File: config.mk
export PLATFORM = ihp-sg13g2
export DESIGN_NAME = cordic_polar_avg
export DESIGN_NICKNAME = d
export VERILOG_FILES = /design/src/rtl/cordic_polar_avg.sv
export SDC_FILE = /design/constraint.sdc
export NUM_CORES = 1
export LEC_CHECK = 0
export BUFFER_PORTS_ARGS = -buffer_cell sg13g2_buf_1
export CORE_ASPECT_RATIO = 1.75
export CORE_UTILIZATION = 51
export CTS_CLUSTER_SIZE = 8
export DETAILED_ROUTE_END_ITERATION = 7
export GPL_TIMING_DRIVEN = 0
export HOLD_SLACK_MARGIN = 0.12
export PLACE_DENSITY_LB_ADDON = 0.08
export RECOVER_POWER = 50
export SLEW_MARGIN = 30
export SYNTH_ARGS = -nofsm -noshare
export SYNTH_HDL_FRONTEND = slang
export SYNTH_SLANG_ARGS = --single-unit
export TNS_END_PERCENT = 100
File: constraint.sdc
create_clock -name clk -period 3.1 [get_ports clk]
set_clock_uncertainty 0.15 [all_clocks]
set_input_delay 0.31 -clock clk [delete_from_list [all_inputs] [get_ports clk]]
set_output_delay 0.31 -clock clk [all_outputs]
set_load 0.1 [all_outputs]
File: src/rtl/cordic_polar_avg.sv
// Boxcar moving average of CORDIC radius/phase over 2^L samples, with peak |error|
// tracking and a valid/ready output register that flags overwritten results.
module cordic_polar_avg #(
    parameter int unsigned W = 7,
    parameter int unsigned L = 2
) (
    input  logic                clk,
    input  logic                reset,
    input  logic signed [W:0]   r_in,
    input  logic signed [W:0]   phi_in,
    input  logic signed [W:0]   eps_in,
    input  logic                in_valid,
    input  logic                clear,
    input  logic                out_ready,
    output logic signed [W:0]   r_avg,
    output logic signed [W:0]   phi_avg,
    output logic signed [W:0]   eps_peak,
    output logic                out_valid,
    output logic                overrun
);

    localparam int unsigned N  = 1 << L;
    localparam int unsigned SW = W + 1 + L;
    localparam int unsigned CW = L + 1;
    localparam logic signed [W:0] EPS_MIN = {1'b1, {W{1'b0}}};
    localparam logic signed [W:0] EPS_MAX = {1'b0, {W{1'b1}}};

    logic signed [W:0]    r_win   [N];
    logic signed [W:0]    phi_win [N];
    logic signed [SW-1:0] r_sum;
    logic signed [SW-1:0] phi_sum;
    logic [CW-1:0]        cnt;

    logic                 accept;
    logic                 load;
    logic signed [SW-1:0] r_sum_upd;
    logic signed [SW-1:0] phi_sum_upd;
    logic [CW-1:0]        cnt_upd;
    logic signed [W:0]    eps_abs;

    // Incremental sums: add the incoming sample, drop the one falling off the window.
    always_comb begin
        accept      = in_valid && !clear;
        r_sum_upd   = r_sum
                    + $signed({{L{r_in[W]}}, r_in})
                    - $signed({{L{r_win[N-1][W]}}, r_win[N-1]});
        phi_sum_upd = phi_sum
                    + $signed({{L{phi_in[W]}}, phi_in})
                    - $signed({{L{phi_win[N-1][W]}}, phi_win[N-1]});
        cnt_upd     = (cnt == CW'(N)) ? cnt : cnt + CW'(1);
        load        = accept && (cnt_upd == CW'(N));
        eps_abs     = eps_in;
        if (eps_in == EPS_MIN) begin
            eps_abs = EPS_MAX;
        end else if (eps_in[W]) begin
            eps_abs = -eps_in;
        end
    end

    always_ff @(posedge clk or negedge reset) begin
        if (!reset) begin
            for (int i = 0; i < N; i++) begin
                r_win[i]   <= '0;
                phi_win[i] <= '0;
            end
            r_sum     <= '0;
            phi_sum   <= '0;
            cnt       <= '0;
            r_avg     <= '0;
            phi_avg   <= '0;
            eps_peak  <= '0;
            out_valid <= 1'b0;
            overrun   <= 1'b0;
        end else if (clear) begin
            for (int i = 0; i < N; i++) begin
                r_win[i]   <= '0;
                phi_win[i] <= '0;
            end
            r_sum     <= '0;
            phi_sum   <= '0;
            cnt       <= '0;
            r_avg     <= '0;
            phi_avg   <= '0;
            eps_peak  <= '0;
            out_valid <= 1'b0;
            overrun   <= 1'b0;
        end else begin
            if (accept) begin
                r_win[0]   <= r_in;
                phi_win[0] <= phi_in;
                for (int i = 1; i < N; i++) begin
                    r_win[i]   <= r_win[i-1];
                    phi_win[i] <= phi_win[i-1];
                end
                r_sum   <= r_sum_upd;
                phi_sum <= phi_sum_upd;
                cnt     <= cnt_upd;
                if (eps_abs > eps_peak) begin
                    eps_peak <= eps_abs;
                end
            end
            // Slicing bits [L+W:L] is the arithmetic shift by L, i.e. floor division.
            if (load) begin
                r_avg     <= r_sum_upd[L +: W+1];
                phi_avg   <= phi_sum_upd[L +: W+1];
                out_valid <= 1'b1;
                if (out_valid && !out_ready) begin
                    overrun <= 1'b1;
                end
            end else if (out_valid && out_ready) begin
                out_valid <= 1'b0;
            end
        end
    end

endmodule

==> results.md, run 1 <==
- Outcome: finished, violations left
- Failing checks: fanout limit
- Post-synth top cells: 191 x nand2_1, 121 x a21oi_1, 112 x dfrbpq_1, 84 x nor2_1, 61 x o21ai_1
- # IOs: 55
- Ys flop type: dfrbpq_1
- Unrepaired setup endpoints after global routing: false
- Place WS: 560 ps
- WP data required: 3130 ps
- Height of the die: 249 um
- Syn avg cell area: 13.9 sq um
- Vias in the first global route: 6764
- Crit path kind: in2reg
- Register area share after synthesis: 0.412
- WHS Path Cells: 2
- Critical path launch point type: input pin
- Cts repair resizes: 0
- Detailed Routing Iterations Pass 1: 4
- DIE WIDTH: 157 um
- Fillers: 1462
- CTS tree: done
- Initial antenna violation count: 0
- DIE AREA: 39100 sq um
- Fin nets: 1123
- Min setup slack post-route: 492 ps
- First-pass GRT wire length: 45600 um
- Tapcells: 0
- Rows: 56
- Post-synthesis cell type count: 34
- Slew @ Worst Pin: 431 ps
- Cell accounting for the most synthesized area: dfrbpq_1
- Worst Path Max Fanout: 8
- Hpwl dp: 22700 um
- Hold slack: 139 ps
- Initial core utilization: 0.518
- Routed vias/inst: 6.31
- Worst vdd ir: 0.00972 V
- Leakage: 733 nW
- Final Util: 0.586
- Port bufs: 43
- Final Hold Fails: 0
- GPL Wtd Cong: 0.492
- Slew HR: 0.828
- Drt wl/cell: 26.2 um
- Max_cap viols: 0
- Number of buffers created by CTS: 17
- Clk buf depth: 2
- Detailed Route WL: 28600 um
- GRT overflow: 0
- Synthesized flop and latch total: 112
- Routed vias: 6892
- Final Setup Violations: 0
- CP Data Arrival Time: 2640 ps
- Root buffer cell: buf_8
- Top-area cell type share of the netlist area: 0.412
- Gr usage total: 0.103
- Cells after synthesis: 955
- Fin crit share: 0.841
- Clock Latency Late Sink: 300 ps
- Mapped cell area: 13300 sq um
- Tmin final: 2610 ps
- Yosys warning count: 1
- Top post-synthesis cells by area: dfrbpq_1 41%, nand2_1 10%, a21oi_1 8.2%
- Max-slew violations: 0
- # diodes: 0
- Core Area: 25700 sq um
- Drt drc: 0
- Detail Route Antenna Nets: 0
- Overall power: 4.39 mW
- PwrDens: 292 nW/um^2
- Count leader, synth: nand2_1
- Worst Setup End Kind: register
- H-tree Lvls: 4
- Layout area overhead: 13.1%
- FMAX: 0.384 GHz
- Clk slew on worst S/H paths: 30 ps
- Share of cells above drive strength 1: 0.0485
- Syn_nets: 984
- Worst min path class: reg2reg
- Sink Count: 112
- Largest net degree at the start of global routing: 17
- Pins over their fanout limit: 1
- Worst r2r path cells: 12
- Initial DRC Count: 397
==> cell usage in the layout, fill, tap and decap left out, types with 3 or more instances in the layout <==
| master | netlist | layout |
|---|---|---|
| a21o_1 | 17 | 17 |
| a21o_2 | 3 | 3 |
| a21oi_1 | 121 | 121 |
| a21oi_2 | 8 | 8 |
| a221oi_1 | 11 | 11 |
| a22oi_1 | 7 | 7 |
| and2_1 | 14 | 14 |
| buf_1 | 59 | 165 |
| buf_16 | 0 | 16 |
| buf_2 | 6 | 6 |
| buf_4 | 6 | 6 |
| buf_8 | 3 | 4 |
| dfrbpq_1 | 112 | 112 |
| dlygate4sd3_1 | 0 | 14 |
| inv_1 | 30 | 30 |
| mux2_1 | 12 | 12 |
| nand2_1 | 191 | 191 |
| nand2b_1 | 28 | 28 |
| nand3_1 | 24 | 24 |
| nand3b_1 | 10 | 10 |
| nand4_1 | 12 | 12 |
| nor2_1 | 84 | 84 |
| nor2b_1 | 29 | 29 |
| nor3_1 | 16 | 16 |
| nor3_2 | 4 | 4 |
| nor4_1 | 7 | 7 |
| nor4_2 | 4 | 4 |
| o21ai_1 | 61 | 61 |
| or2_1 | 6 | 6 |
| or3_1 | 4 | 4 |
| or4_1 | 5 | 5 |
| xnor2_1 | 39 | 39 |
| xor2_1 | 19 | 19 |
==> timing repair <==
action | 4_1_cts | 5_1_grt
hold buffers | 14 | 0
endpoints found under the hold margin | 15 | 0
setup buffers | 0 | 0
==> layer usage <==
layer	up-vias	share of wire	track usage	wire length [um]
Metal5	-	0	0	0
Metal3	182	0.38	0.137	10900
Metal4	0	0.048	0.00204	1370
Metal1	3564	-	-	-
Metal2	3146	0.57	0.286	16300
==> registers in the layout, indices dropped and copies added, names as in the netlist <==
name       count
r_sum         10
r_win         32
cnt            3
out_valid      1
overrun        1
r_avg          8
eps_peak       7
phi_sum       10
phi_win       32
phi_avg        8
==> worst max-delay path: stages <==
cell and delay (ps):
dlygate4sd3_1 350, buf_1 120, xor2_1 140, xnor2_1 210
nor2b_1 160, o21ai_1 90, nor4_2 260, or3_1 190
buf_8 90, a21o_2 120, nor2_1 40, a221oi_1 290
a21oi_2 120, mux2_1 140
==> through the flow <==
stage / cells / setup TNS, ps / cell area [sq um]
after floorplan: 955 / 0 / 13300
after global routing: 1092 / 0 / 15100
after CTS: 1092 / 0 / 15100
after detailed placement: 1061 / 0 / 14100
after global placement: 998 / -36960 / 13600
final: 1092 / 0 / 15100
==> power by group <==
group / total, mW / switching [mW] / internal (mW)
registers: 2.14 / 0.0460 / 2.09
clock network: 1.19 / 0.413 / 0.773
logic: 1.07 / 0.658 / 0.412
total: 4.39 / 1.12 / 3.27
==> path summary, 6_finish.rpt <==
| kind | startpoint | endpoint | slack, ps |
|---|---|---|---|
| max | phi_in[4] | phi_sum[8] | 490 |
| max reg2reg | phi_win[0] | phi_sum[8] | 700 |
| min in group asynchronous | reset | r_sum[8] | 210 |
| min | r_win[20] | r_win[12] | 140 |
| max in group asynchronous | reset | phi_win[13] | 1760 |
| min reg2reg | r_win[20] | r_win[12] | 140 |
==> final cells by class <==
class	instances	area, sq um	area share
buffer	74	640	0.0425
clock buffer	17	749	0.0498
inverter	30	163	0.0108
multi-input combinational	738	7010	0.466
sequential	112	5490	0.364
tie	1	7.26	0.000482
timing repair buffer	120	998	0.0663
==> cell families after synthesis <==
group,count (synthesis),share of synthesized area
simple gates,440,0.277
xor+xnor,58,0.0633
buf+inv,104,0.0604
flops,112,0.412
mux,12,0.0164
compound gates,228,0.170
other cells,1,0.000545
Power figures use the tool's default switching activity.
==> run 2, diff against run 1 <==
==> constraint.sdc (replaced) <==
create_clock -name clk -period 2.33 [get_ports clk]
set_clock_uncertainty 0.15 [all_clocks]
set_input_delay 0.233 -clock clk [delete_from_list [all_inputs] [get_ports clk]]
set_output_delay 0.233 -clock clk [all_outputs]
set_load 0.1 [all_outputs]
==> results.md, run 2 (synthesis results as in run 1) <==
- Delay-heaviest family, CP: simple AND/OR/NAND/NOR gates
- Largest stage delay, worst path: 230 ps (-120 ps)
- Placed insts: 1061 (unchanged)
- # IOs: 55 (unchanged)
- Initial antenna violation count: 0 (unchanged)
- Initial DRC Count: 438 (+10%)
- Metal3 wire length: 11100 um (+2.4%)
- Metal4 Wirelength: 1420 um (+4.0%)
- Most frequent cells in the layout: 206 x buf_1, 191 x nand2_1, 116 x a21oi_1
- Non-filler cells, final: 1145 (+4.9%)
- Layout area overhead: 17.1%
- First-pass GRT wire length: 45600 um (+0.14%)
- Height of the die: 249 um (unchanged)
- Leakage: 703 nW (-4.0%)
- Worst min path class: in2async
- Regs by FF count: phi_win: 32 flops, r_win: 32 flops
- Clk slew on worst S/H paths: 30 ps (about the same)
- Max_cap viols: 0 (unchanged)
- Detailed Routing Iterations Pass 1: 4 (unchanged)
- GPL Wtd Cong: 0.492 (unchanged)
- Routed vias: 7116 (+3.3%)
- Initial core utilization: 0.518 (unchanged)
- Clk buf depth: 2 (unchanged)
- Clock Latency Late Sink: 300 ps (about the same)
- Largest net degree at the start of global routing: 17 (unchanged)
- Hold slack: 138 ps (-0.105 ps)
- DIE WIDTH: 157 um (unchanged)
- Detail Route Antenna Nets: 0 (unchanged)
- Metal2 Wirelength: 16800 um (+2.9%)
- Root buffer cell: buf_8
- Slew @ Worst Pin: 431 ps (-0.552 ps)
- Vias in the first global route: 6777 (+0.19%)
- CP Buf/Inv Count: 3 (unchanged)
- Cells along the critical path: buf_8, xor2_1, mux2_2, nand3_1, a21o_2, o21ai_1, buf_1, nor3_2, a21oi_2, o21ai_1, nand4_1, buf_2, or4_1, nand3_1
- Gr usage total: 0.103 (+0.000178)
- Min setup slack post-route: 94.9 ps (-398 ps)
- Share of cells above drive strength 1: 0.0699 (+0.0213)
- Unrepaired setup endpoints after global routing: true
- Top layer in use: Metal4
- Worst Path Max Fanout: 6 (-2)
- FMAX: 0.447 GHz
- H-tree Lvls: 4 (unchanged)
- Routed vias/inst: 6.21 (-1.5%)
- Worst vdd ir: 0.0102 V (+5.2%)
- CP Data Arrival Time: 2260 ps (-380 ps)
- Slew HR: 0.828 (about the same)
- Final Hold Fails: 0 (unchanged)
- GRT overflow: 0 (unchanged)
- Worst path slowest cell: nor3_2
- Failing checks: fanout limit
- Fin crit share: 0.959
- PwrDens: 383 nW/um^2 (+31%)
- Tapcells: 0 (unchanged)
- Final Setup Violations: 0 (unchanged)
- Overall power: 5.97 mW (+36%)
- Tmin final: 2240 ps
- Sink Count: 112 (unchanged)
- Drt drc: 0 (unchanged)
- Most common library cell in the layout ignoring fill and taps: buf_1
- Hpwl dp: 22700 um (unchanged)
- Port bufs: 43 (unchanged)
- Fin nets: 1176 (+4.7%)
- Max-slew violations: 0 (unchanged)
- Place WS: -133 ps (-693 ps)
- Detailed Route WL: 29400 um (+2.8%)
- Crit path kind: reg2reg
- Critical path launch point type: register
- Core Area: 25700 sq um (unchanged)
- Drt wl/cell: 25.7 um (-2.0%)
- CTS tree: done
- Worst Setup End Kind: register
- # diodes: 0 (unchanged)
- Outcome: finished, violations left
- Final Util: 0.606 (+0.0205)
- Pins over their fanout limit: 1 (unchanged)
- WP data required: 2360 ps (-770 ps)
- DIE AREA: 39100 sq um (unchanged)
- Rows: 56 (unchanged)
- Number of buffers created by CTS: 17 (unchanged)
[run 2: cell type report]
type,count,area (sq um)
sequential,112,5500
buffer,74,666
multi-input combinational,738,7080
timing repair buffer,173,1420
clock buffer,17,749
tie,1,7.26
fill,1448,10100
inverter,30,163
[run 2: what timing repair did]
item                                    in CTS  in global routing
endpoints found under the setup margin       4                 14
gates resized for setup                      0                 23
setup buffers                                4                 47
hold buffers                                17                  0
hold endpoints to repair                    18                  0
cloned                                       0                  0
pin swaps                                    3                 37
[run 2: final timing paths]
path | start | endpoint | slack, ps | cells past startpoint
worst max-delay path | phi_sum[1] | phi_sum[9] | 90 | 14
worst min-delay path | reset | r_sum[8] | 140 | 2
worst max register to register | phi_sum[1] | phi_sum[9] | 90 | 14
worst min register to register | r_win[20] | r_win[12] | 140 | 2
max in group asynchronous | reset | phi_win[27] | 1070 | 5
min in group clk | r_win[20] | r_win[12] | 140 | 2
[run 2: power by group]
| part | switching, mW | total (mW) | internal, mW |
|---|---|---|---|
| Sequential | 0.0622 | 2.85 | 2.78 |
| Clock | 0.551 | 1.58 | 1.03 |
| Combinational | 0.918 | 1.54 | 0.626 |
[run 2: routing by layer]
layer,vias up,global-route usage
Metal5,-,0
Metal4,0,0.00487
Metal3,201,0.137
Metal2,3249,0.284
Metal1,3666,-
[run 2: per-stage QoR]
| stage | TNS, ps | instance area [sq um] |
|---|---|---|
| floorplan | 0 | 13300 |
| global placement | -115240 | 13600 |
| detailed placement | -744 | 14100 |
| CTS | 0 | 15100 |
| global route | -143 | 15600 |
| finish | 0 | 15600 |
==> run 3, diff against run 2 <==
--- a/config.mk
+++ b/config.mk
@@ -18,4 +18,4 @@
 export SYNTH_ARGS = -nofsm -noshare
 export SYNTH_HDL_FRONTEND = slang
 export SYNTH_SLANG_ARGS = --single-unit
-export TNS_END_PERCENT = 100
+export TNS_END_PERCENT = 1
==> constraint.sdc (replaced) <==
create_clock -name clk -period 2.33 [get_ports clk]
set_clock_uncertainty 0.15 [all_clocks]
set_input_delay 0.3495 -clock clk [delete_from_list [all_inputs] [get_ports clk]]
set_output_delay 0.3495 -clock clk [all_outputs]
set_load 0.1 [all_outputs]
==> results.md, run 3 (synthesis results as in run 1) <==
- Combinational power share: 0.255 (-0.004)
- GPL Wtd Cong: 0.492 (unchanged)
- PwrDens: 389 nW/um^2 (+1.5%)
- Place WS: -250 ps (-116 ps)
- Largest stage delay, worst path: 230 ps (about the same)
- Clk slew on worst S/H paths: 30 ps (about the same)
- Number of buffers created by CTS: 17 (unchanged)
- Placed insts: 1061 (unchanged)
- Port bufs: 43 (unchanged)
- Slew HR: 0.828 (about the same)
- Height of the die: 249 um (unchanged)
- R2r startpoint: r_sum[1]
- Fin crit share: 0.964 (+0.00516)
- Internal Pwr Total: 4.41 mW (-0.57%)
- Sequential share of power: 0.479 (+0.002)
- Most frequent cells in the layout: 191 x nand2_1, 185 x buf_1, 117 x a21oi_1
- Metal4 Wirelength: 1360 um (-4.1%)
- Worst Path Max Fanout: 7 (+1)
- Routed vias/inst: 6.28 (+0.98%)
- Root buffer cell: buf_8
- First-pass GRT wire length: 45300 um (-0.66%)
- Layout area overhead: 14.7%
- Setup TNS: 0 ps (unchanged)
- Failing checks: fanout limit
- Cells along the critical path: buf_4, xor2_1, mux2_2, a21o_1, a21oi_2, nor4_2, buf_4, nor3_2, a21oi_2, o21ai_1, nand4_1, buf_2, or4_1, nand3_1
- DIE AREA: 39100 sq um (unchanged)
- Min setup slack post-route: 82.8 ps (-12.0 ps)
- Fillers: 1465 (+1.2%)
- Clock Latency Late Sink: 300 ps (about the same)
- Worst Min Path Start: r_in[2]
- FMAX: 0.445 GHz (-0.53%)
- Non-filler cells, final: 1114 (-2.7%)
- Clk buf depth: 2 (unchanged)
- Detail Route Antenna Nets: 0 (unchanged)
- # diodes: 0 (unchanged)
- Drt drc: 0 (unchanged)
- Regs by FF count: phi_win: 32 flops, r_win: 32 flops
- Tapcells: 0 (unchanged)
- H-tree Lvls: 4 (unchanged)
- Worst R2R Setup Slack: 80 ps (about the same)
- CP Data Arrival Time: 2270 ps (about the same)
- Initial antenna violation count: 0 (unchanged)
- Share of cells above drive strength 1: 0.0718 (+0.00194)
- Worst Hold Path EP: r_win[26]
- Worst r2r path cells: 14 (unchanged)
- GRT overflow: 0 (unchanged)
- Routed vias: 6991 (-1.8%)
- Detailed Route WL: 29100 um (-1.1%)
- Sink Count: 112 (unchanged)
- Most common library cell in the layout ignoring fill and taps: nand2_1
- Critical path launch point type: register
- Metal3 wire length: 11000 um (-1.4%)
- Fin nets: 1145 (-2.6%)
- Detailed Routing Iterations Pass 1: 4 (unchanged)
- Max_cap viols: 0 (unchanged)
- Initial core utilization: 0.518 (unchanged)
- WHS Path Cells: 3
- Unrepaired setup endpoints after global routing: true
- Max-slew violations: 0 (unchanged)
- WP data required: 2360 ps (about the same)
- Reg2reg end: r_avg[7]
- Rows: 56 (unchanged)
- Worst Setup End Kind: register
- Slew @ Worst Pin: 431 ps (+0.550 ps)
- Pins over their fanout limit: 1 (unchanged)
- Outcome: finished, violations left
- Leakage: 717 nW (+2.0%)
- Net Sw Frac: 0.257 (about the same)
- Clock power frac: 0.266 (about the same)
- Final Setup Violations: 0 (unchanged)
- Worst vdd ir: 0.0130 V (+27%)
- Initial DRC Count: 434 (-0.91%)
- DIE WIDTH: 157 um (unchanged)
- Tmin final: 2250 ps (+12.0 ps)
- Hold slack: 135 ps (-3.67 ps)
- Crit path kind: reg2reg
- Core Area: 25700 sq um (unchanged)
- CTS tree: done
- Hpwl dp: 22700 um (unchanged)
- Vias in the first global route: 6728 (-0.72%)
- Worst path slowest cell: mux2_2
- Metal2 Wirelength: 16700 um (-0.59%)
- Drt wl/cell: 26.1 um (+1.7%)
- Largest net degree at the start of global routing: 17 (unchanged)
- Final Util: 0.594 (-0.0124)
- Net Sw Power: 1.52 mW (-0.45%)
- Worst min path class: in2reg
- Gr usage total: 0.102 (-0.000584)
- # IOs: 55 (unchanged)
- Final Hold Fails: 0 (unchanged)
-- run 3: changes by cell type in the layout (fill, tap and decap cells not counted), sizes merged --
cell         before  now
buf             247  226
dlygate4sd3      17    7
-- run 3: power by group through the flow --
| stage | clock network (mW) | registers [mW] | logic [mW] |
|---|---|---|---|
| floorplan | 0 | 2.94 | 0.984 |
| global placement | 0 | 2.88 | 1.34 |
| detailed placement | 0 | 2.87 | 1.39 |
| CTS | 1.60 | 2.84 | 1.41 |
| global route | 1.67 | 2.86 | 1.66 |
| finish | 1.58 | 2.85 | 1.51 |
-- run 3: cell type report --
class	count	area (sq um)	share of cell area
buffer	74	653	0.0428
timing repair buffer	142	1110	0.0730
sequential	112	5500	0.360
clock buffer	17	749	0.0491
inverter	30	163	0.0107
multi-input combinational	738	7080	0.464
tie	1	7.26	0.000475
-- run 3: how the worst max path moves through the flow --
stage | startpoint | to | slack (ps)
after detailed placement | phi_in[0] | phi_sum[8] | -250
final | r_sum[1] | r_avg[7] | 80
after CTS | r_sum[2] | r_avg[7] | -4
after global routing | r_sum[1] | r_avg[7] | -50
after floorplan | phi_in[1] | phi_avg[7] | 110
after global placement | reset | phi_sum[1] | -1190
-- run 3: metal layers --
metal	GRT usage	vias up	part of all wire
Metal1	-	3605	-
Metal2	0.282	3202	0.58
Metal3	0.137	184	0.38
Metal4	0.00487	0	0.047
Metal5	0	-	0
-- run 3: metrics by stage --
step | cell area, sq um | power (mW)
after floorplan | 13300 | 3.92
after global placement | 13600 | 4.22
after detailed placement | 14100 | 4.26
after CTS | 15000 | 5.86
after global routing | 15300 | 6.18
final | 15300 | 5.94
-- run 3: worst max-delay path: cells and delay by family (launching register included) --
family | cells | cell delay [ps]
DFF | 1 | 170
AOI/OAI and AO/OA | 4 | 480
buffers and inverters | 3 | 310
muxes | 1 | 230
xor gates and xnor gates | 1 | 130
and+or+nand+nor | 5 | 660
-- run 3: timing repair --
item / in CTS / in global routing
hold buffers: 7 / 0
setup buffers: 2 / 28
endpoints found under the setup margin: 4 / 14
pin swaps: 3 / 31
hold endpoints to repair: 8 / 0
gates resized for setup: 0 / 21
